This design was run with a modified .lib file in place of the original IHP SG13G2 PDK's. Gate delays, capacitances and power were changed (see the excerpt below), so these are not the results of the original IHP SG13G2. The PDK's .lef, .gds and wire RC files are unchanged.

<file path="config.mk">
export PLATFORM = ihp-sg13g2
export DESIGN_NAME = repetition_matcher_flat
export DESIGN_NICKNAME = d
export VERILOG_FILES = /design/src/rtl/repetition_matcher_if.sv /design/src/rtl/repetition_matcher.sv /design/src/flat_wrapper.sv
export SDC_FILE = /design/constraint.sdc
export NUM_CORES = 1
export LEC_CHECK = 0
export BUFFER_PORTS_ARGS = -buffer_cell sg13g2_buf_2
export CORE_AREA = 24 24 87 90
export CTS_BUF_LIST = sg13g2_buf_8
export DETAILED_ROUTE_END_ITERATION = 10
export DIE_AREA = 0 0 111 114
export LIB_FILES = /design/modified/sg13g2_stdcell_typ_1p20V_25C.lib
export MAX_ROUTING_LAYER = Metal4
export SETUP_SLACK_MARGIN = 0.15
export SYNTH_ARGS = -nofsm -noshare
export SYNTH_HDL_FRONTEND = slang
export SYNTH_SLANG_ARGS = --single-unit
</file>
<file path="constraint.sdc">
create_clock -name clk -period 0.8 [get_ports clk]
set_input_delay 0.24 -clock clk [delete_from_list [all_inputs] [get_ports clk]]
set_output_delay 0.24 -clock clk [all_outputs]
set_load 0.01 [all_outputs]
</file>
<file path="src/rtl/repetition_matcher_if.sv">
// ----------------------------------------------------------------------------
// repetition_matcher_if
//   Bundles the event inputs and observation outputs of repetition_matcher.
//   Handshake: there is no valid/ready pair; every input is sampled on every
//   rising clock edge, and outputs are registered and valid for a whole cycle.
//
//   Signals:
//     clr      - synchronous clear of progress, state and hits (master -> slave)
//     a, b     - sampled events (master -> slave)
//     match    - one-cycle pulse per completed pattern (slave -> master)
//     busy     - goto attempt armed (slave -> master)
//     progress - repetitions counted toward N (slave -> master)
//     hits     - saturating count of match pulses (slave -> master)
// ----------------------------------------------------------------------------
interface repetition_matcher_if #(
    parameter int HIT_W = 8
);
    logic             clr;
    logic             a;
    logic             b;
    logic             match;
    logic             busy;
    logic [3:0]       progress;
    logic [HIT_W-1:0] hits;

    modport master (
        output clr, a, b,
        input  match, busy, progress, hits
    );

    modport slave (
        input  clr, a, b,
        output match, busy, progress, hits
    );
endinterface

</file>
<file path="src/rtl/repetition_matcher.sv">
// ----------------------------------------------------------------------------
// repetition_matcher
//   Recognises a repetition pattern on sampled events.
//     KIND=0 : consecutive repetition a[*N], overlapping matches.
//     KIND=1 : goto repetition a ##1 b[->N], non-reentrant single attempt.
//   match is registered: it pulses in the cycle after the completing sample.
//
//   Ports:
//     clk         - clock, all state updates on its rising edge
//     rst_n       - asynchronous active-low reset
//     bus         - repetition_matcher_if slave (clr, a, b, match, busy,
//                   progress, hits)
//     dbg_state_o - current FSM state (0 = IDLE, 1 = ARMED)
// ----------------------------------------------------------------------------
module repetition_matcher #(
    parameter int KIND  = 0,
    parameter int N     = 5,
    parameter int HIT_W = 8
) (
    input  logic                 clk,
    input  logic                 rst_n,
    repetition_matcher_if.slave  bus,
    output logic                 dbg_state_o
);

    localparam logic [0:0] IDLE  = 1'b0;
    localparam logic [0:0] ARMED = 1'b1;

    localparam logic [3:0]       N_L     = 4'(N);
    localparam logic [3:0]       N_M1    = 4'(N - 1);
    localparam logic [HIT_W-1:0] HIT_MAX = '1;

    logic [0:0]       state_q, state_d;
    logic [3:0]       prog_q,  prog_d;
    logic             match_q, match_d;
    logic [HIT_W-1:0] hits_q,  hits_d;

    always_comb begin
        state_d = state_q;
        prog_d  = prog_q;
        match_d = 1'b0;
        hits_d  = hits_q;

        if (bus.clr) begin
            // clr outranks any event sampled in the same cycle
            state_d = IDLE;
            prog_d  = '0;
            hits_d  = '0;
        end else begin
            if (KIND == 0) begin
                if (bus.a) begin
                    // Completing when the run was already N-1 or saturated at N
                    // gives one pulse per extra a=1 (overlapping matches).
                    match_d = (prog_q == N_M1) || (prog_q == N_L);
                    prog_d  = (prog_q == N_L) ? N_L : prog_q + 4'd1;
                end else begin
                    prog_d = '0;
                end
            end else begin
                case (state_q)
                    IDLE: begin
                        // b in the arming cycle is deliberately not counted
                        if (bus.a) begin
                            state_d = ARMED;
                            prog_d  = '0;
                        end
                    end
                    ARMED: begin
                        // a is ignored while armed: one attempt at a time
                        if (bus.b) begin
                            if (prog_q == N_M1) begin
                                state_d = IDLE;
                                prog_d  = '0;
                                match_d = 1'b1;
                            end else begin
                                prog_d = prog_q + 4'd1;
                            end
                        end
                    end
                    default: begin
                        state_d = IDLE;
                        prog_d  = '0;
                    end
                endcase
            end

            // hits moves on the same edge that raises match
            if (match_d && (hits_q != HIT_MAX)) begin
                hits_d = hits_q + 1'b1;
            end
        end
    end

    always_ff @(posedge clk or negedge rst_n) begin
        if (!rst_n) begin
            state_q <= IDLE;
            prog_q  <= '0;
            match_q <= 1'b0;
            hits_q  <= '0;
        end else begin
            state_q <= state_d;
            prog_q  <= prog_d;
            match_q <= match_d;
            hits_q  <= hits_d;
        end
    end

    assign bus.match    = match_q;
    assign bus.busy     = (KIND == 1) && (state_q == ARMED);
    assign bus.progress = prog_q;
    assign bus.hits     = hits_q;
    assign dbg_state_o  = state_q[0];

endmodule

</file>
<file path="src/flat_wrapper.sv">
// flat-port wrapper written by rule: the top's interface ports become plain ports
module repetition_matcher_flat 
#(
    parameter int KIND  = 0,
    parameter int N     = 5,
    parameter int HIT_W = 8
)
  (clk, rst_n, dbg_state_o, bus_clr, bus_a, bus_b, bus_match, bus_busy, bus_progress, bus_hits);
  repetition_matcher_if #(.HIT_W(HIT_W)) bus_i ();
  input  logic clk;
  input  logic rst_n;
  output logic dbg_state_o;
  input wire logic [$bits(bus_i.clr)-1:0] bus_clr;
  input wire logic [$bits(bus_i.a)-1:0] bus_a;
  input wire logic [$bits(bus_i.b)-1:0] bus_b;
  output wire logic [$bits(bus_i.match)-1:0] bus_match;
  output wire logic [$bits(bus_i.busy)-1:0] bus_busy;
  output wire logic [$bits(bus_i.progress)-1:0] bus_progress;
  output wire logic [$bits(bus_i.hits)-1:0] bus_hits;
  assign bus_i.clr = bus_clr;
  assign bus_i.a = bus_a;
  assign bus_i.b = bus_b;
  assign bus_match = bus_i.match;
  assign bus_busy = bus_i.busy;
  assign bus_progress = bus_i.progress;
  assign bus_hits = bus_i.hits;
  repetition_matcher #(.KIND(KIND), .N(N), .HIT_W(HIT_W)) u_core (.clk(clk), .rst_n(rst_n), .bus(bus_i), .dbg_state_o(dbg_state_o));
endmodule
</file>
<file path="ihp-sg13g2_excerpts/config.mk">
# From ihp-sg13g2/config.mk (excerpt)
# A value set with ?= is a default, which the design's own settings replace.
export DONT_USE_CELLS += \
sg13g2_lgcp_1 \
sg13g2_sighold \
sg13g2_slgcp_1 \
sg13g2_dfrbp_2
export IO_PLACER_V ?= Metal2
export IO_PLACER_H ?= Metal3
export MIN_ROUTING_LAYER    ?= Metal2
export MAX_ROUTING_LAYER    ?= Metal5
</file>
<file path="ihp-sg13g2_excerpts/tech.lef">
# From ihp-sg13g2/lef/sg13g2_tech.lef (excerpt)
LAYER Metal2
  TYPE ROUTING ;
  DIRECTION VERTICAL ;
  PITCH 0.48 ;
  WIDTH 0.20 ;
END Metal2
LAYER Metal3
  TYPE ROUTING ;
  DIRECTION HORIZONTAL ;
  PITCH 0.42 ;
  WIDTH 0.20 ;
END Metal3
LAYER Metal4
  TYPE ROUTING ;
  DIRECTION VERTICAL ;
  PITCH 0.48 ;
  WIDTH 0.20 ;
END Metal4
LAYER Metal5
  TYPE ROUTING ;
  DIRECTION HORIZONTAL ;
  PITCH 0.42 ;
  WIDTH 0.20 ;
END Metal5
# From ihp-sg13g2/lef/sg13g2_stdcell.lef (excerpt)
SITE CoreSite
  CLASS CORE ;
  SIZE 0.48 BY 3.78 ;
END CoreSite
</file>
<file path="ihp-sg13g2_excerpts/setRC.tcl">
# From ihp-sg13g2/setRC.tcl (excerpt)
# Resistance in kohm and capacitance in pF, per um of wire. Final timing uses extracted values instead.
set_layer_rc -layer Metal2 -resistance 2.53519E-03 -capacitance 1.69121E-04
set_layer_rc -layer Metal3 -resistance 1.54329E-03 -capacitance 1.82832E-04
set_layer_rc -layer Metal4 -resistance 6.31424E-04 -capacitance 1.66454E-04
set_layer_rc -layer Metal5 -resistance 6.84051E-04 -capacitance 8.57431E-05
set_wire_rc -signal -resistance 2.07259E-03 -capacitance 1.73072E-04
set_wire_rc -clock -resistance 2.48603E-03 -capacitance 1.44812E-04
</file>
<file path="ihp-sg13g2_excerpts/modified/cells.lib">
/* Modified .lib (not the original IHP SG13G2 values) */
/* An excerpt, not the whole library; the values are the modified ones that the flow read. It holds,
   for a selection of cell families, the type with the most total area after synthesis of the first
   run. Some cells of the worst setup path after synthesis of the first run are included. Delay
   tables are given for some arcs of that path, cut to the rows and columns near its slews and
   loads. Of an arc's conditions, only those that set its delay on the path are kept. The other
   tables are samples, cut to their first index points. Other cells, attributes and tables are
   omitted. */
/* /design/modified/sg13g2_stdcell_typ_1p20V_25C.lib (modified) */
library (sg13g2_stdcell_typ_1p20V_25C) {
  delay_model : table_lookup;
  capacitive_load_unit (1,pf);
  leakage_power_unit : "1pW";
  time_unit : "1ns";
  voltage_unit : "1V";
  input_threshold_pct_fall : 50;
  input_threshold_pct_rise : 50;
  nom_voltage : 1.2;
  output_threshold_pct_fall : 50;
  output_threshold_pct_rise : 50;
  slew_lower_threshold_pct_fall : 20;
  slew_lower_threshold_pct_rise : 20;
  slew_upper_threshold_pct_fall : 80;
  slew_upper_threshold_pct_rise : 80;
  power_lut_template (POWER_7x7ds1) {
    variable_1 : input_transition_time;
    variable_2 : total_output_net_capacitance;
  }
  lu_table_template (TIMING_DELAY_7x7ds1) {
    variable_1 : input_net_transition;
    variable_2 : total_output_net_capacitance;
  }
  power_lut_template (passive_POWER_7x1ds1) {
    variable_1 : input_transition_time;
  }
  cell (sg13g2_a21oi_1) {
    area : 9.072;
    cell_leakage_power : 75.5548;
    pin (Y) {
      direction : "output";
      function : "!((A1*A2)+B1)";
      internal_power () {
        related_pin : "B1";
        rise_power (POWER_7x7ds1) {
          index_1 ("0.0186, 0.0966, 0.174");
          index_2 ("0.001, 0.0234");
          values ( \
            "0.00288826, 0.00346453", \
            "0.00281171, 0.00314401", \
            "0.00301004, 0.00304542" \
          );
        }
      }
    }
    pin (A1) {
      direction : "input";
      capacitance : 0.00286322;
      rise_capacitance : 0.00283662;
      fall_capacitance : 0.00288982;
    }
    pin (A2) {
      direction : "input";
      capacitance : 0.00289702;
      rise_capacitance : 0.00294103;
      fall_capacitance : 0.002853;
    }
    pin (B1) {
      direction : "input";
      capacitance : 0.00273438;
      rise_capacitance : 0.00280136;
      fall_capacitance : 0.0026674;
    }
  }
  cell (sg13g2_a221oi_1) {
    area : 14.5152;
    pin (Y) {
      direction : "output";
      function : "!((A1*A2)+(B1*B2)+C1)";
      timing () {
        related_pin : "A2";
        timing_sense : negative_unate;
        timing_type : combinational;
        when : "(A1 * B1 * !B2 * !C1)";
        cell_rise (TIMING_DELAY_7x7ds1) {
          index_1 ("0.0186, 0.0966");
          index_2 ("0.001, 0.0234");
          values ( \
            "0.0842209, 0.225978", \
            "0.10571, 0.24836" \
          );
        }
      }
    }
    pin (A1) {
      direction : "input";
      capacitance : 0.00281822;
      rise_capacitance : 0.00279419;
      fall_capacitance : 0.00284226;
    }
    pin (A2) {
      direction : "input";
      capacitance : 0.00285235;
      rise_capacitance : 0.00289822;
      fall_capacitance : 0.00280648;
    }
    pin (B1) {
      direction : "input";
      capacitance : 0.0027783;
      rise_capacitance : 0.0027704;
      fall_capacitance : 0.00278621;
    }
    pin (B2) {
      direction : "input";
      capacitance : 0.00286956;
      rise_capacitance : 0.00293099;
      fall_capacitance : 0.00280814;
    }
    pin (C1) {
      direction : "input";
      capacitance : 0.0027131;
      rise_capacitance : 0.0027867;
      fall_capacitance : 0.00263951;
    }
  }
  cell (sg13g2_and3_1) {
    area : 12.7008;
    cell_leakage_power : 133.462;
    pin (X) {
      direction : "output";
      function : "(A*B*C)";
      timing () {
        related_pin : "A";
        timing_sense : positive_unate;
        timing_type : combinational;
        cell_rise (TIMING_DELAY_7x7ds1) {
          index_1 ("0.0186, 0.0966, 0.174");
          index_2 ("0.001, 0.0234, 0.039");
          values ( \
            "0.0629303, 0.115856, 0.14663", \
            "0.08519, 0.138473, 0.169448", \
            "0.101394, 0.155751, 0.186742" \
          );
        }
      }
    }
    pin (A) {
      direction : "input";
      capacitance : 0.00228215;
      rise_capacitance : 0.00227574;
      fall_capacitance : 0.00228855;
    }
    pin (B) {
      direction : "input";
      capacitance : 0.00226297;
      rise_capacitance : 0.00230088;
      fall_capacitance : 0.00222506;
    }
    pin (C) {
      direction : "input";
      capacitance : 0.00227023;
      rise_capacitance : 0.00231895;
      fall_capacitance : 0.00222151;
    }
  }
  cell (sg13g2_buf_1) {
    area : 7.2576;
    cell_leakage_power : 110.317;
    pin (X) {
      direction : "output";
      function : "A";
      timing () {
        related_pin : "A";
        timing_sense : positive_unate;
        timing_type : combinational;
        cell_rise (TIMING_DELAY_7x7ds1) {
          index_1 ("0.0186, 0.0966, 0.174");
          index_2 ("0.001, 0.0234, 0.039");
          values ( \
            "0.0263415, 0.061117, 0.0842122", \
            "0.0439764, 0.0790908, 0.102224", \
            "0.0550076, 0.0905129, 0.113602" \
          );
        }
      }
    }
    pin (A) {
      direction : "input";
      capacitance : 0.00199178;
      rise_capacitance : 0.0020176;
      fall_capacitance : 0.00196596;
    }
  }
  cell (sg13g2_dfrbpq_1) {
    area : 48.9888;
    cell_leakage_power : 449.254;
    pin (Q) {
      direction : "output";
      function : "IQ";
      timing () {
        related_pin : "CLK";
        timing_sense : non_unate;
        timing_type : rising_edge;
        cell_rise (TIMING_DELAY_7x7ds1) {
          index_1 ("0.0186, 0.0966");
          index_2 ("0.001, 0.0234, 0.039");
          values ( \
            "0.104729, 0.148443, 0.177464", \
            "0.129902, 0.174, 0.2031" \
          );
        }
      }
    }
    pin (CLK) {
      direction : "input";
      capacitance : 0.00274198;
      rise_capacitance : 0.00293966;
      fall_capacitance : 0.00251136;
      internal_power () {
        rise_power (passive_POWER_7x1ds1) {
          index_1 ("0.0186, 0.0966, 0.174");
          values ( \
            "0.0175644, 0.0169502, 0.0169922" \
          );
        }
      }
    }
    pin (D) {
      direction : "input";
      capacitance : 0.00140542;
      rise_capacitance : 0.00139543;
      fall_capacitance : 0.00141542;
    }
    pin (RESET_B) {
      direction : "input";
      capacitance : 0.00503579;
      rise_capacitance : 0.00504562;
      fall_capacitance : 0.0050276;
    }
    ff (IQ,IQN) {
      clear : "RESET_B'";
      clocked_on : "CLK";
      next_state : "D";
    }
  }
  cell (sg13g2_inv_1) {
    area : 5.4432;
    cell_leakage_power : 45.3623;
    pin (Y) {
      direction : "output";
      function : "!(A)";
      timing () {
        related_pin : "A";
        timing_sense : negative_unate;
        timing_type : combinational;
        cell_rise (TIMING_DELAY_7x7ds1) {
          index_1 ("0.0186, 0.0966, 0.174");
          index_2 ("0.001, 0.0234, 0.039");
          values ( \
            "0.0166574, 0.0687665, 0.103791", \
            "0.0322651, 0.103177, 0.139597", \
            "0.040062, 0.130434, 0.171102" \
          );
        }
      }
    }
    pin (A) {
      direction : "input";
      capacitance : 0.00220794;
      rise_capacitance : 0.00224778;
      fall_capacitance : 0.0021681;
    }
  }
  cell (sg13g2_mux2_1) {
    area : 18.144;
    cell_leakage_power : 234.022;
    pin (X) {
      direction : "output";
      function : "(!S*A0)+(S*A1)";
      timing () {
        related_pin : "A0";
        timing_sense : positive_unate;
        timing_type : combinational;
        cell_rise (TIMING_DELAY_7x7ds1) {
          index_1 ("0.0186, 0.0966, 0.174");
          index_2 ("0.001, 0.0234, 0.039");
          values ( \
            "0.0482127, 0.0913093, 0.118398", \
            "0.0698852, 0.113185, 0.140333", \
            "0.0846331, 0.128478, 0.155713" \
          );
        }
      }
    }
    pin (A0) {
      direction : "input";
      capacitance : 0.00197419;
      rise_capacitance : 0.00200434;
      fall_capacitance : 0.00194404;
    }
    pin (A1) {
      direction : "input";
      capacitance : 0.00204807;
      rise_capacitance : 0.0020781;
      fall_capacitance : 0.00201805;
    }
    pin (S) {
      direction : "input";
      capacitance : 0.00358572;
      rise_capacitance : 0.00361858;
      fall_capacitance : 0.00355286;
    }
  }
  cell (sg13g2_nand2b_1) {
    area : 9.072;
    pin (Y) {
      direction : "output";
      function : "!(!A_N*B)";
      timing () {
        related_pin : "B";
        timing_sense : negative_unate;
        timing_type : combinational;
        cell_fall (TIMING_DELAY_7x7ds1) {
          index_1 ("0.0186, 0.0966");
          index_2 ("0.001, 0.0234");
          values ( \
            "0.0234703, 0.0821537", \
            "0.0379248, 0.104139" \
          );
        }
      }
    }
    pin (A_N) {
      direction : "input";
      capacitance : 0.00197312;
      rise_capacitance : 0.00199945;
      fall_capacitance : 0.00194679;
    }
    pin (B) {
      direction : "input";
      capacitance : 0.00266233;
      rise_capacitance : 0.00276646;
      fall_capacitance : 0.0025582;
    }
  }
  cell (sg13g2_nand3_1) {
    area : 9.072;
    cell_leakage_power : 108.981;
    pin (Y) {
      direction : "output";
      function : "!(A*B*C)";
      timing () {
        related_pin : "C";
        timing_sense : negative_unate;
        timing_type : combinational;
        cell_fall (TIMING_DELAY_7x7ds1) {
          index_1 ("0.0186, 0.0966, 0.174");
          index_2 ("0.001, 0.0234");
          values ( \
            "0.0354337, 0.119358", \
            "0.0513936, 0.138733", \
            "0.0619312, 0.155113" \
          );
        }
      }
    }
    pin (A) {
      direction : "input";
      capacitance : 0.0025342;
      rise_capacitance : 0.00256585;
      fall_capacitance : 0.00250254;
    }
    pin (B) {
      direction : "input";
      capacitance : 0.00264835;
      rise_capacitance : 0.00274112;
      fall_capacitance : 0.00255558;
    }
    pin (C) {
      direction : "input";
      capacitance : 0.00262167;
      rise_capacitance : 0.00272822;
      fall_capacitance : 0.00251512;
    }
  }
  cell (sg13g2_nor2_1) {
    area : 7.2576;
    cell_leakage_power : 96.1913;
    pin (Y) {
      direction : "output";
      function : "!(A+B)";
      internal_power () {
        related_pin : "B";
        rise_power (POWER_7x7ds1) {
          index_1 ("0.0186, 0.0966, 0.174");
          index_2 ("0.001, 0.0234, 0.039");
          values ( \
            "0.00244761, 0.00290542, 0.00290816", \
            "0.00235621, 0.00262787, 0.00266679", \
            "0.00252505, 0.00260363, 0.0026245" \
          );
        }
      }
    }
    pin (A) {
      direction : "input";
      capacitance : 0.00252376;
      rise_capacitance : 0.00250011;
      fall_capacitance : 0.00254742;
    }
    pin (B) {
      direction : "input";
      capacitance : 0.00242282;
      rise_capacitance : 0.002484;
      fall_capacitance : 0.00236163;
    }
  }
  cell (sg13g2_nor3_2) {
    area : 16.3296;
    pin (Y) {
      direction : "output";
      function : "!(A+B+C)";
      timing () {
        related_pin : "B";
        timing_sense : negative_unate;
        timing_type : combinational;
        cell_rise (TIMING_DELAY_7x7ds1) {
          index_1 ("0.0186, 0.0966");
          index_2 ("0.001, 0.0468");
          values ( \
            "0.0588747, 0.245149", \
            "0.0812117, 0.271624" \
          );
        }
      }
    }
    pin (A) {
      direction : "input";
      capacitance : 0.00478054;
      rise_capacitance : 0.00472595;
      fall_capacitance : 0.00483514;
    }
    pin (B) {
      direction : "input";
      capacitance : 0.00477399;
      rise_capacitance : 0.00477262;
      fall_capacitance : 0.00477536;
    }
    pin (C) {
      direction : "input";
      capacitance : 0.00462464;
      rise_capacitance : 0.00476681;
      fall_capacitance : 0.00448245;
    }
  }
  cell (sg13g2_o21ai_1) {
    area : 9.072;
    cell_leakage_power : 126.64;
    pin (Y) {
      direction : "output";
      function : "!((A1+A2)*B1)";
      timing () {
        related_pin : "A1";
        timing_sense : negative_unate;
        timing_type : combinational;
        cell_rise (TIMING_DELAY_7x7ds1) {
          index_1 ("0.0186, 0.0966, 0.174");
          index_2 ("0.001, 0.0234");
          values ( \
            "0.0367628, 0.122995", \
            "0.0524416, 0.140818", \
            "0.0626362, 0.156071" \
          );
        }
      }
    }
    pin (A1) {
      direction : "input";
      capacitance : 0.00252866;
      rise_capacitance : 0.00259813;
      fall_capacitance : 0.00245919;
    }
    pin (A2) {
      direction : "input";
      capacitance : 0.00250545;
      rise_capacitance : 0.00264566;
      fall_capacitance : 0.00236525;
    }
    pin (B1) {
      direction : "input";
      capacitance : 0.00240722;
      rise_capacitance : 0.00247472;
      fall_capacitance : 0.00233973;
    }
  }
  cell (sg13g2_or2_1) {
    area : 9.072;
    cell_leakage_power : 127.533;
    pin (X) {
      direction : "output";
      function : "(A+B)";
      timing () {
        related_pin : "A";
        timing_sense : positive_unate;
        timing_type : combinational;
        cell_rise (TIMING_DELAY_7x7ds1) {
          index_1 ("0.0186, 0.0966");
          index_2 ("0.001, 0.0234");
          values ( \
            "0.0366384, 0.0795216", \
            "0.0607948, 0.104018" \
          );
        }
      }
    }
    pin (A) {
      direction : "input";
      capacitance : 0.00195031;
      rise_capacitance : 0.00194285;
      fall_capacitance : 0.00195777;
    }
    pin (B) {
      direction : "input";
      capacitance : 0.00181472;
      rise_capacitance : 0.00185568;
      fall_capacitance : 0.00177376;
    }
  }
  cell (sg13g2_tielo) {
    area : 7.2576;
    cell_leakage_power : 64.2113;
    pin (L_LO) {
      direction : "output";
      function : "0";
    }
  }
  cell (sg13g2_xor2_1) {
    area : 14.5152;
    cell_leakage_power : 171.88;
    pin (X) {
      direction : "output";
      function : "(A^B)";
      timing () {
        related_pin : "A";
        timing_sense : non_unate;
        timing_type : combinational;
        cell_rise (TIMING_DELAY_7x7ds1) {
          index_1 ("0.0186, 0.0966");
          index_2 ("0.001, 0.0234");
          values ( \
            "0.0352357, 0.1144", \
            "0.0524038, 0.13426" \
          );
        }
      }
    }
    pin (A) {
      direction : "input";
      capacitance : 0.00608999;
      rise_capacitance : 0.00616247;
      fall_capacitance : 0.00601749;
    }
    pin (B) {
      direction : "input";
      capacitance : 0.00544375;
      rise_capacitance : 0.00552978;
      fall_capacitance : 0.00535772;
    }
  }
}
</file>
The following results are with the modified .lib, not the original.
Use of the excerpt's cells after synthesis of the first run
{"lib_cell": "dfrbpq_1", "n": 13, "total_area_um2": 636.9}
{"lib_cell": "nor2_1", "n": 7, "total_area_um2": 50.8}
{"lib_cell": "a21oi_1", "n": 5, "total_area_um2": 45.4}
{"lib_cell": "nand3_1", "n": 5, "total_area_um2": 45.4}
{"lib_cell": "mux2_1", "n": 2, "total_area_um2": 36.3}
{"lib_cell": "a221oi_1", "n": 2, "total_area_um2": 29.0}
{"lib_cell": "xor2_1", "n": 2, "total_area_um2": 29.0}
{"lib_cell": "nand2b_1", "n": 3, "total_area_um2": 27.2}
{"lib_cell": "and3_1", "n": 2, "total_area_um2": 25.4}
{"lib_cell": "inv_1", "n": 4, "total_area_um2": 21.8}
{"lib_cell": "or2_1", "n": 2, "total_area_um2": 18.1}
{"lib_cell": "nor3_2", "n": 1, "total_area_um2": 16.3}
{"lib_cell": "buf_1", "n": 2, "total_area_um2": 14.5}
{"lib_cell": "o21ai_1", "n": 1, "total_area_um2": 9.1}
{"lib_cell": "tielo", "n": 1, "total_area_um2": 7.3}
{"lib_cell": "types not in the excerpt (8)", "n": 17, "total_area_um2": 165.1}
{"lib_cell": "all cells", "n": 69, "total_area_um2": 1177.5}

Worst setup path after synthesis of the first run, arc by arc
OpenSTA, ideal clock, no wires.
{"block": "synth_path_start", "path_kind": "input-to-reg", "input_arrival_ns": 0.2400}
{"lib_cell": "nand2b_1", "pins": "B -> Y", "edge_in_out": "rise -> fall", "input_slew_ns": 0.0000, "fanout": 4, "load_pF": 0.0120, "cell_delay_ns": 0.0480}
{"lib_cell": "nor3_2", "pins": "B -> Y", "edge_in_out": "fall -> rise", "input_slew_ns": 0.0512, "fanout": 7, "load_pF": 0.0190, "cell_delay_ns": 0.1420}
{"lib_cell": "nand3_1", "pins": "C -> Y", "edge_in_out": "rise -> fall", "input_slew_ns": 0.1436, "fanout": 1, "load_pF": 0.0028, "cell_delay_ns": 0.0651}
{"lib_cell": "a221oi_1", "pins": "A2 -> Y", "edge_in_out": "fall -> rise", "input_slew_ns": 0.0366, "fanout": 1, "load_pF": 0.0014, "cell_delay_ns": 0.0917}
{"block": "synth_capture", "arrival_time_ns": 0.5867, "t_required_ns": 0.7131, "path_slack_ns": 0.1264}

The following results are with the modified .lib, not the original.
==> flow_summary_export.csv, run 1 <==
group,metric,value,unit
global_route,gr-usage-all-layers,0.0401,
drt,drcViolationCount,0,
worst_setup_path,cp_max_fo,4,
timing,rsz0062_at_grt,"no",
drt,via_count,535,
clock_network,cts.sinks,13,
synthesis,synth_cells,69,
flow_run,maxCapViolations,0,
timing,finalSetupTns,0,ns
synthesis,yosys.area.top_type,"dfrbpq_1",
clock_network,clock_tree.buffer_depth,2,
cells_and_area,nNetsFinal,98,
synthesis,seq_area_frac_synth,0.541,
placed_design,pre_cts_ws,0.0700,ns
synthesis,syn_avg_cell_area,17.1,um^2
synthesis,synth_warnings,1,
cells_and_area,drive_gt1_frac,0.272,
worst_setup_path,crit_path_start_kind,"input pin",
global_route,antenna_found_initial,0,
worst_hold_path,hp-start,"u_core.bus.progress[3]",
drt,avgRoutedWirePerCell,24.7,um
floorplan,core,3800,um^2
timing,fmax,1620,MHz
worst_setup_path,arrival,0.60,ns
worst_hold_path,hold_path.class,"reg2reg",
synthesis,synthDistinctLibCells,23,
floorplan,n_tap_cell,0,
worst_setup_path,cp_common_cell,"buf_2",
drt,drtPass1Iterations,4,
cells_and_area,diodes,0,
clock_network,clock_latency,0.06,ns
floorplan,pin_count,20,
clock_network,htreeDepth,1,
synthesis,synth_top_cell_area_share,0.541,
clock_network,holdBufCountCts,0,
synthesis,netlist_area,1180,um^2
worst_setup_path,crit_path_top_delay_cell,"nor3_2",
worst_hold_path,hold_end,"u_core.bus.progress[3]",
synthesis,synth-seq-cells,13,
timing,slew_headroom,0.960,
global_route,grt_max_degree,9,
timing,slew_violations,0,
cells_and_area,n_fill_cell,244,
synthesis,synth_comb_area_leader,"simple AND/OR/NAND/NOR gates",
timing,setup_ws,0.185,ns
cells_and_area,area_growth,22.0,%
worst_setup_path,r2r-end,"u_core.bus.hits[4]",
synthesis,synth_flop_cell,"dfrbpq_1",
clock_network,cts_buffers,3,
drt,drtAntennaViolNets,0,
cells_and_area,mostFrequentLayoutCells,"buf_2 (17), dfrbpq_1 (13), nor2_1 (6)",
placed_design,portBuffers,16,
worst_setup_path,required,0.79,ns
timing,setup_violations,0,
drt,wirelength,2270,um
floorplan,die_y,114,um
worst_setup_path,worstReg2RegStart,"u_core.bus.progress[3]",
power,ir_worst_vdd,0.00483,V
floorplan,die_w,111,um
clock_network,cts.clk_slew.worst_paths,0.01,ns
worst_hold_path,hold_depth,2,
synthesis,synth_mux_area_frac,0.0308,
worst_setup_path,crit_family,"simple AND/OR/NAND/NOR gates",
timing,finClkSkew,0.000783,ns
global_route,grt-ovfl-total,0,
worst_setup_path,criticalPathCategory,"in2reg",
worst_setup_path,crit_chain,"buf_2, nand2b_2, nor3_2, buf_2, buf_1, and3_1, nor3_1",
worst_setup_path,critPathMaxStageDelay,0.08,ns
cells_and_area,mostFrequentLayoutCell,"buf_2",
placed_design,dp_hpwl,1790,um
synthesis,synth-xor-area-share,0.0247,
global_route,grt_pass1_wl,3810,um
timing,period_needed,0.615,ns
run_status,status,"finished, final reports clean",
worst_setup_path,critPathLaunch,"bus_a",
floorplan,dieArea,12700,um^2
timing,drv_fanout,0,
synthesis,yosys-top-cells-area,"dfrbpq_1 (54%), nor2_1 (4.3%), a21oi_1 (3.9%)",
drt,drt_iter0_drc,48,
cells_and_area,fin_util,0.378,
drt,viasPerCell,5.82,
synthesis,yosys.area_share.simple,0.288,
clock_network,root_buffer,"buf_8",
floorplan,floorplan.initialDensity,0.310,
power,leakage,0.168,uW
worst_setup_path,reg2reg_depth,6,
power,power_density,1380,nW/um^2
timing,hold_viol,0,
clock_network,cts_tree,"built",
floorplan,rows,16,
worst_setup_path,end_kind,"flip-flop",
worst_setup_path,rrSetupSlack,0.20,ns
timing,fin_crit_sh,0.769,
worst_setup_path,path_buf_inv,3,
placed_design,gp_congestion,0.630,
synthesis,synth_compound_area_frac,0.0709,
timing,worstMarginPinSlew,0.101,ns
global_route,first_global_vias,562,
## power breakdown
group          internal [uW]  total, uW  switching, uW
Clock                    377        520            143
Combinational           19.7       43.9           24.2
Sequential              1410       1420           3.58
Total                   1810       1980            171
## sequential cells by signal, indices dropped and copies added (netlist names)
register and flops:
u_core.bus.progress 4, u_core.bus.match 1, u_core.bus.hits 8
## synthesized netlist by cell type, types with 2 or more instances
| library cell | n |
|---|---|
| nor3_1 | 5 |
| nor2_1 | 7 |
| and3_1 | 2 |
| mux2_1 | 2 |
| dfrbpq_1 | 13 |
| buf_1 | 2 |
| a221oi_1 | 2 |
| xor2_1 | 2 |
| nand2b_1 | 3 |
| nor2b_1 | 3 |
| nand3_1 | 5 |
| inv_1 | 4 |
| nand2_1 | 2 |
| or2_1 | 2 |
| nand4_1 | 3 |
| a21oi_1 | 5 |
## through the flow
step           cells  cell area (um^2)  power (uW)  hold slack (ns)
3_5_place_dp      86              1330        1470            0.218
3_3_place_gp      86              1330        1460            0.210
2_1_floorplan     70              1180        1450            0.211
5_1_grt           92              1440        2040            0.234
6_report          92              1440        1980            0.221
4_1_cts           90              1410        2000            0.220
## worst max path at each step
stage	cells past startpoint	end	slack, ns
final	7	u_core.bus.hits[4]	0.18
after global placement	5	u_core.bus.hits[3]	0.09
after detailed placement	5	u_core.bus.hits[3]	0.07
after floorplan	4	u_core.bus.hits[6]	0.15
after global routing	6	u_core.bus.hits[6]	0.15
after CTS	5	u_core.bus.hits[1]	0.15
## cell type report
class                           instances  area, um^2  area share
Clock buffer                            3        70.8      0.0492
Clock inverter                          1        5.44     0.00379
Inverter                                4        21.8      0.0152
Multi-Input combinational cell         48         504       0.351
Sequential cell                        13         637       0.443
Tie cell                                2        14.5      0.0101
Timing Repair Buffer                   21         183       0.128
## tightest hold or removal path, cell delays in order (launching register included)
cell and delay [ns]:
dfrbpq_1 0.13, xor2_1 0.05, nor2_1 0.03
## per-layer routing
metal	GRT usage	up-vias	routed length [um]
Metal5	-	-	0
Metal3	0.0406	6	996
Metal4	0	0	12
Metal2	0.0794	233	1260
Metal1	-	296	-
## cells by family after synthesis
logic type / after synthesis
flops: 13
buf+inv: 7
compound gates: 8
xor+xnor: 2
mux: 2
other cells: 1
simple gates: 36
## what timing repair did
action	CTS	global route
setup buffers	0	2
pin swaps	0	2
setup endpoints to repair	1	8
resized for setup	1	2
Power figures use the tool's default switching activity.
==> inputs of run 2 (changes only) <==
- ABC_AREA: default -> 1
The following results are with the modified .lib, not the original.
==> run 2 against run 1 <==
Utilization is 3.3 points higher. Sequential power hardly changed. Fmax is 0.56% higher.
==> flow_summary_export.csv, run 2 <==
group,metric,value,unit
global_route,first_global_vias,684,
placed_design,gp_congestion,0.615,
worst_setup_path,cp_common_cell,"nand3_1",
timing,fin_crit_sh,0.765,
timing,drv_fanout,0,
worst_hold_path,hp-start,"u_core.bus.hits[6]",
worst_setup_path,crit_path_start_kind,"flip-flop",
drt,drt_iter0_drc,36,
cells_and_area,multi_input_area,499,um^2
worst_setup_path,end_kind,"flip-flop",
global_route,antenna_found_initial,0,
timing,slew_headroom,0.949,
global_route,grt-ovfl-total,0,
floorplan,pin_count,20,
synthesis,yosys.area.top_type,"dfrbpq_1",
drt,wirelength,2560,um
global_route,grt_pass1_wl,4150,um
clock_network,root_buffer,"buf_8",
floorplan,rows,16,
clock_network,cts_tree,"built",
run_status,status,"finished, final reports clean",
synthesis,synth_cells,90,
timing,period_needed,0.612,ns
cells_and_area,diodes,0,
cells_and_area,n_fill_cell,262,
clock_network,htreeDepth,1,
synthesis,netlist_area,1260,um^2
clock_network,cts.clk_slew.worst_paths,0.02,ns
synthesis,synth.top_cells.by_count,"nand2_1 (23), inv_1 (14), dfrbpq_1 (13), nand3_1 (13), o21ai_1 (6)",
clock_network,clock_tree.buffer_depth,2,
worst_hold_path,hold_depth,2,
worst_setup_path,critPathMaxStageDelay,0.12,ns
timing,finClkSkew,0.00171,ns
worst_setup_path,arrival,0.60,ns
synthesis,syn_avg_cell_area,14.0,um^2
worst_setup_path,crit_chain,"nand3_1, nor2b_2, nand4_1, o21ai_1, buf_2, buf_1, nand3_1, nand2_1",
flow_run,maxCapViolations,0,
timing,fmax,1630,MHz
cells_and_area,mostFrequentLayoutCell,"nand2_1",
cells_and_area,area_growth,24.6,%
synthesis,synth_top_cell_area_share,0.507,
cells_and_area,nNetsFinal,128,
clock_network,holdBufCountCts,0,
global_route,grt_max_degree,9,
power,power_density,1270,nW/um^2
worst_setup_path,crit_family,"simple AND/OR/NAND/NOR gates",
placed_design,dp_hpwl,1980,um
drt,drtPass1Iterations,4,
synthesis,seq_area_frac_synth,0.507,
worst_hold_path,hold_end,"u_core.bus.hits[6]",
floorplan,core,3800,um^2
drt,viasPerCell,5.12,
floorplan,die_w,111,um
drt,avgRoutedWirePerCell,21.0,um
synthesis,synth_most_common_cell,"nand2_1",
worst_setup_path,r2r-end,"u_core.bus.hits[1]",
cells_and_area,largest_reg_flops,8,
worst_setup_path,path_buf_inv,2,
timing,slew_violations,0,
synthesis,synthDistinctLibCells,17,
cells_and_area,drive_gt1_frac,0.213,
timing,finalSetupTns,0,ns
worst_setup_path,worstReg2RegStart,"u_core.bus.hits[2]",
worst_setup_path,cp_max_fo,4,
clock_network,cts_buffers,3,
drt,drcViolationCount,0,
worst_setup_path,required,0.79,ns
timing,hold_viol,0,
floorplan,floorplan.initialDensity,0.330,
drt,via_count,625,
drt,drtAntennaViolNets,0,
timing,rsz0062_at_grt,"yes",
timing,worstMarginPinSlew,0.128,ns
worst_setup_path,crit_path_top_delay_cell,"dfrbpq_2",
synthesis,synth_warnings,1,
clock_network,cts.sinks,13,
cells_and_area,seqCellArea,640,um^2
floorplan,dieArea,12700,um^2
timing,setup_violations,0,
worst_setup_path,rrSetupSlack,0.19,ns
power,leakage,0.155,uW
global_route,gr-usage-all-layers,0.0415,
synthesis,yosys-top-cells-area,"dfrbpq_1 (51%), nand2_1 (13%), nand3_1 (9.4%)",
worst_setup_path,reg2reg_depth,8,
floorplan,n_tap_cell,0,
synthesis,synth_flop_cell,"dfrbpq_1",
worst_setup_path,criticalPathCategory,"reg2reg",
cells_and_area,fin_util,0.411,
clock_network,clock_latency,0.06,ns
worst_hold_path,hold_path.class,"reg2reg",
synthesis,synth-seq-cells,13,
placed_design,portBuffers,16,
cells_and_area,mostFrequentLayoutCells,"nand2_1 (23), buf_2 (18), inv_1 (15), nand3_1 (13), buf_1 (13)",
power,ir_worst_vdd,0.00881,V
floorplan,die_y,114,um
-- run 2: changes by cell type after synthesis, moves of 3 or more --
| cell | change |
|---|---|
| inv_1 | +10 |
| nand3_1 | +8 |
| nor2_1 | -5 |
| nand2_1 | +21 |
| nor3_1 | -3 |
| o21ai_1 | +5 |
-- run 2: worst max path at each step --
stage                                     to                from  cells past startpoint
after floorplan           u_core.bus.hits[2]  u_core.bus.hits[0]                      8
after global placement    u_core.bus.hits[2]  u_core.bus.hits[1]                      8
after detailed placement  u_core.bus.hits[2]  u_core.bus.hits[1]                      8
after CTS                 u_core.bus.hits[2]  u_core.bus.hits[1]                      8
after global routing      u_core.bus.hits[1]  u_core.bus.hits[2]                      8
final                     u_core.bus.hits[1]  u_core.bus.hits[2]                      8
-- run 2: final cells by class --
type,instances,area share
tie cells,2,0.00928
multi-input cells,58,0.319
inverters,14,0.0487
clock inverters,1,0.00348
clock buffers,3,0.0452
repair buffers,31,0.165
flip-flops and latches,13,0.410
-- run 2: metrics by stage --
stage / cells / setup slack (ns) / total power, uW / hold WS [ns] / cell area, um^2
4_1_cts: 116 / 0.161 / 2000 / 0.197 / 1510
2_1_floorplan: 91 / 0.174 / 1440 / 0.193 / 1260
5_1_grt: 122 / 0.128 / 2040 / 0.207 / 1560
3_3_place_gp: 111 / 0.165 / 1460 / 0.192 / 1420
3_5_place_dp: 111 / 0.147 / 1470 / 0.194 / 1420
6_report: 122 / 0.188 / 1990 / 0.195 / 1560
-- run 2: what timing repair did --
item | CTS | global route
gates resized for setup | 0 | 5
setup endpoints to repair | 5 | 7
setup buffers | 1 | 6
pin swaps | 1 | 2
endpoints found under the hold margin | 0 | 0
-- run 2: layer usage --
layer / vias to the layer above / wire, um / GRT usage
Metal1: 357 / - / -
Metal2: 266 / 1300 / 0.0690
Metal3: 2 / 1250 / 0.0517
Metal4: 0 / 3 / 0
Metal5: - / 0 / -
-- run 2: where the power goes --
part           switching [uW]  internal, uW
clock network             155           377
registers                2.72          1410
logic                    27.7          16.1
-- run 2: worst reg2reg max path, delay by kind of cell, from the launching register on --
| kind | cells | stage delay (ns) |
|---|---|---|
| AOI/OAI and AO/OA | 1 | 0.07 |
| buffers and inverters | 2 | 0.09 |
| DFF | 1 | 0.12 |
| and+or+nand+nor | 5 | 0.25 |
-- run 2: kinds of logic (layout without fill, tap and decap cells) --
kind of cell	count (synthesis)	in the layout	synth area share
and+or+nand+nor	49	49	0.327
buffers and inverters	18	49	0.0954
DFF	13	13	0.507
AOI/OAI and AO/OA	9	9	0.0650
other	1	2	0.00578
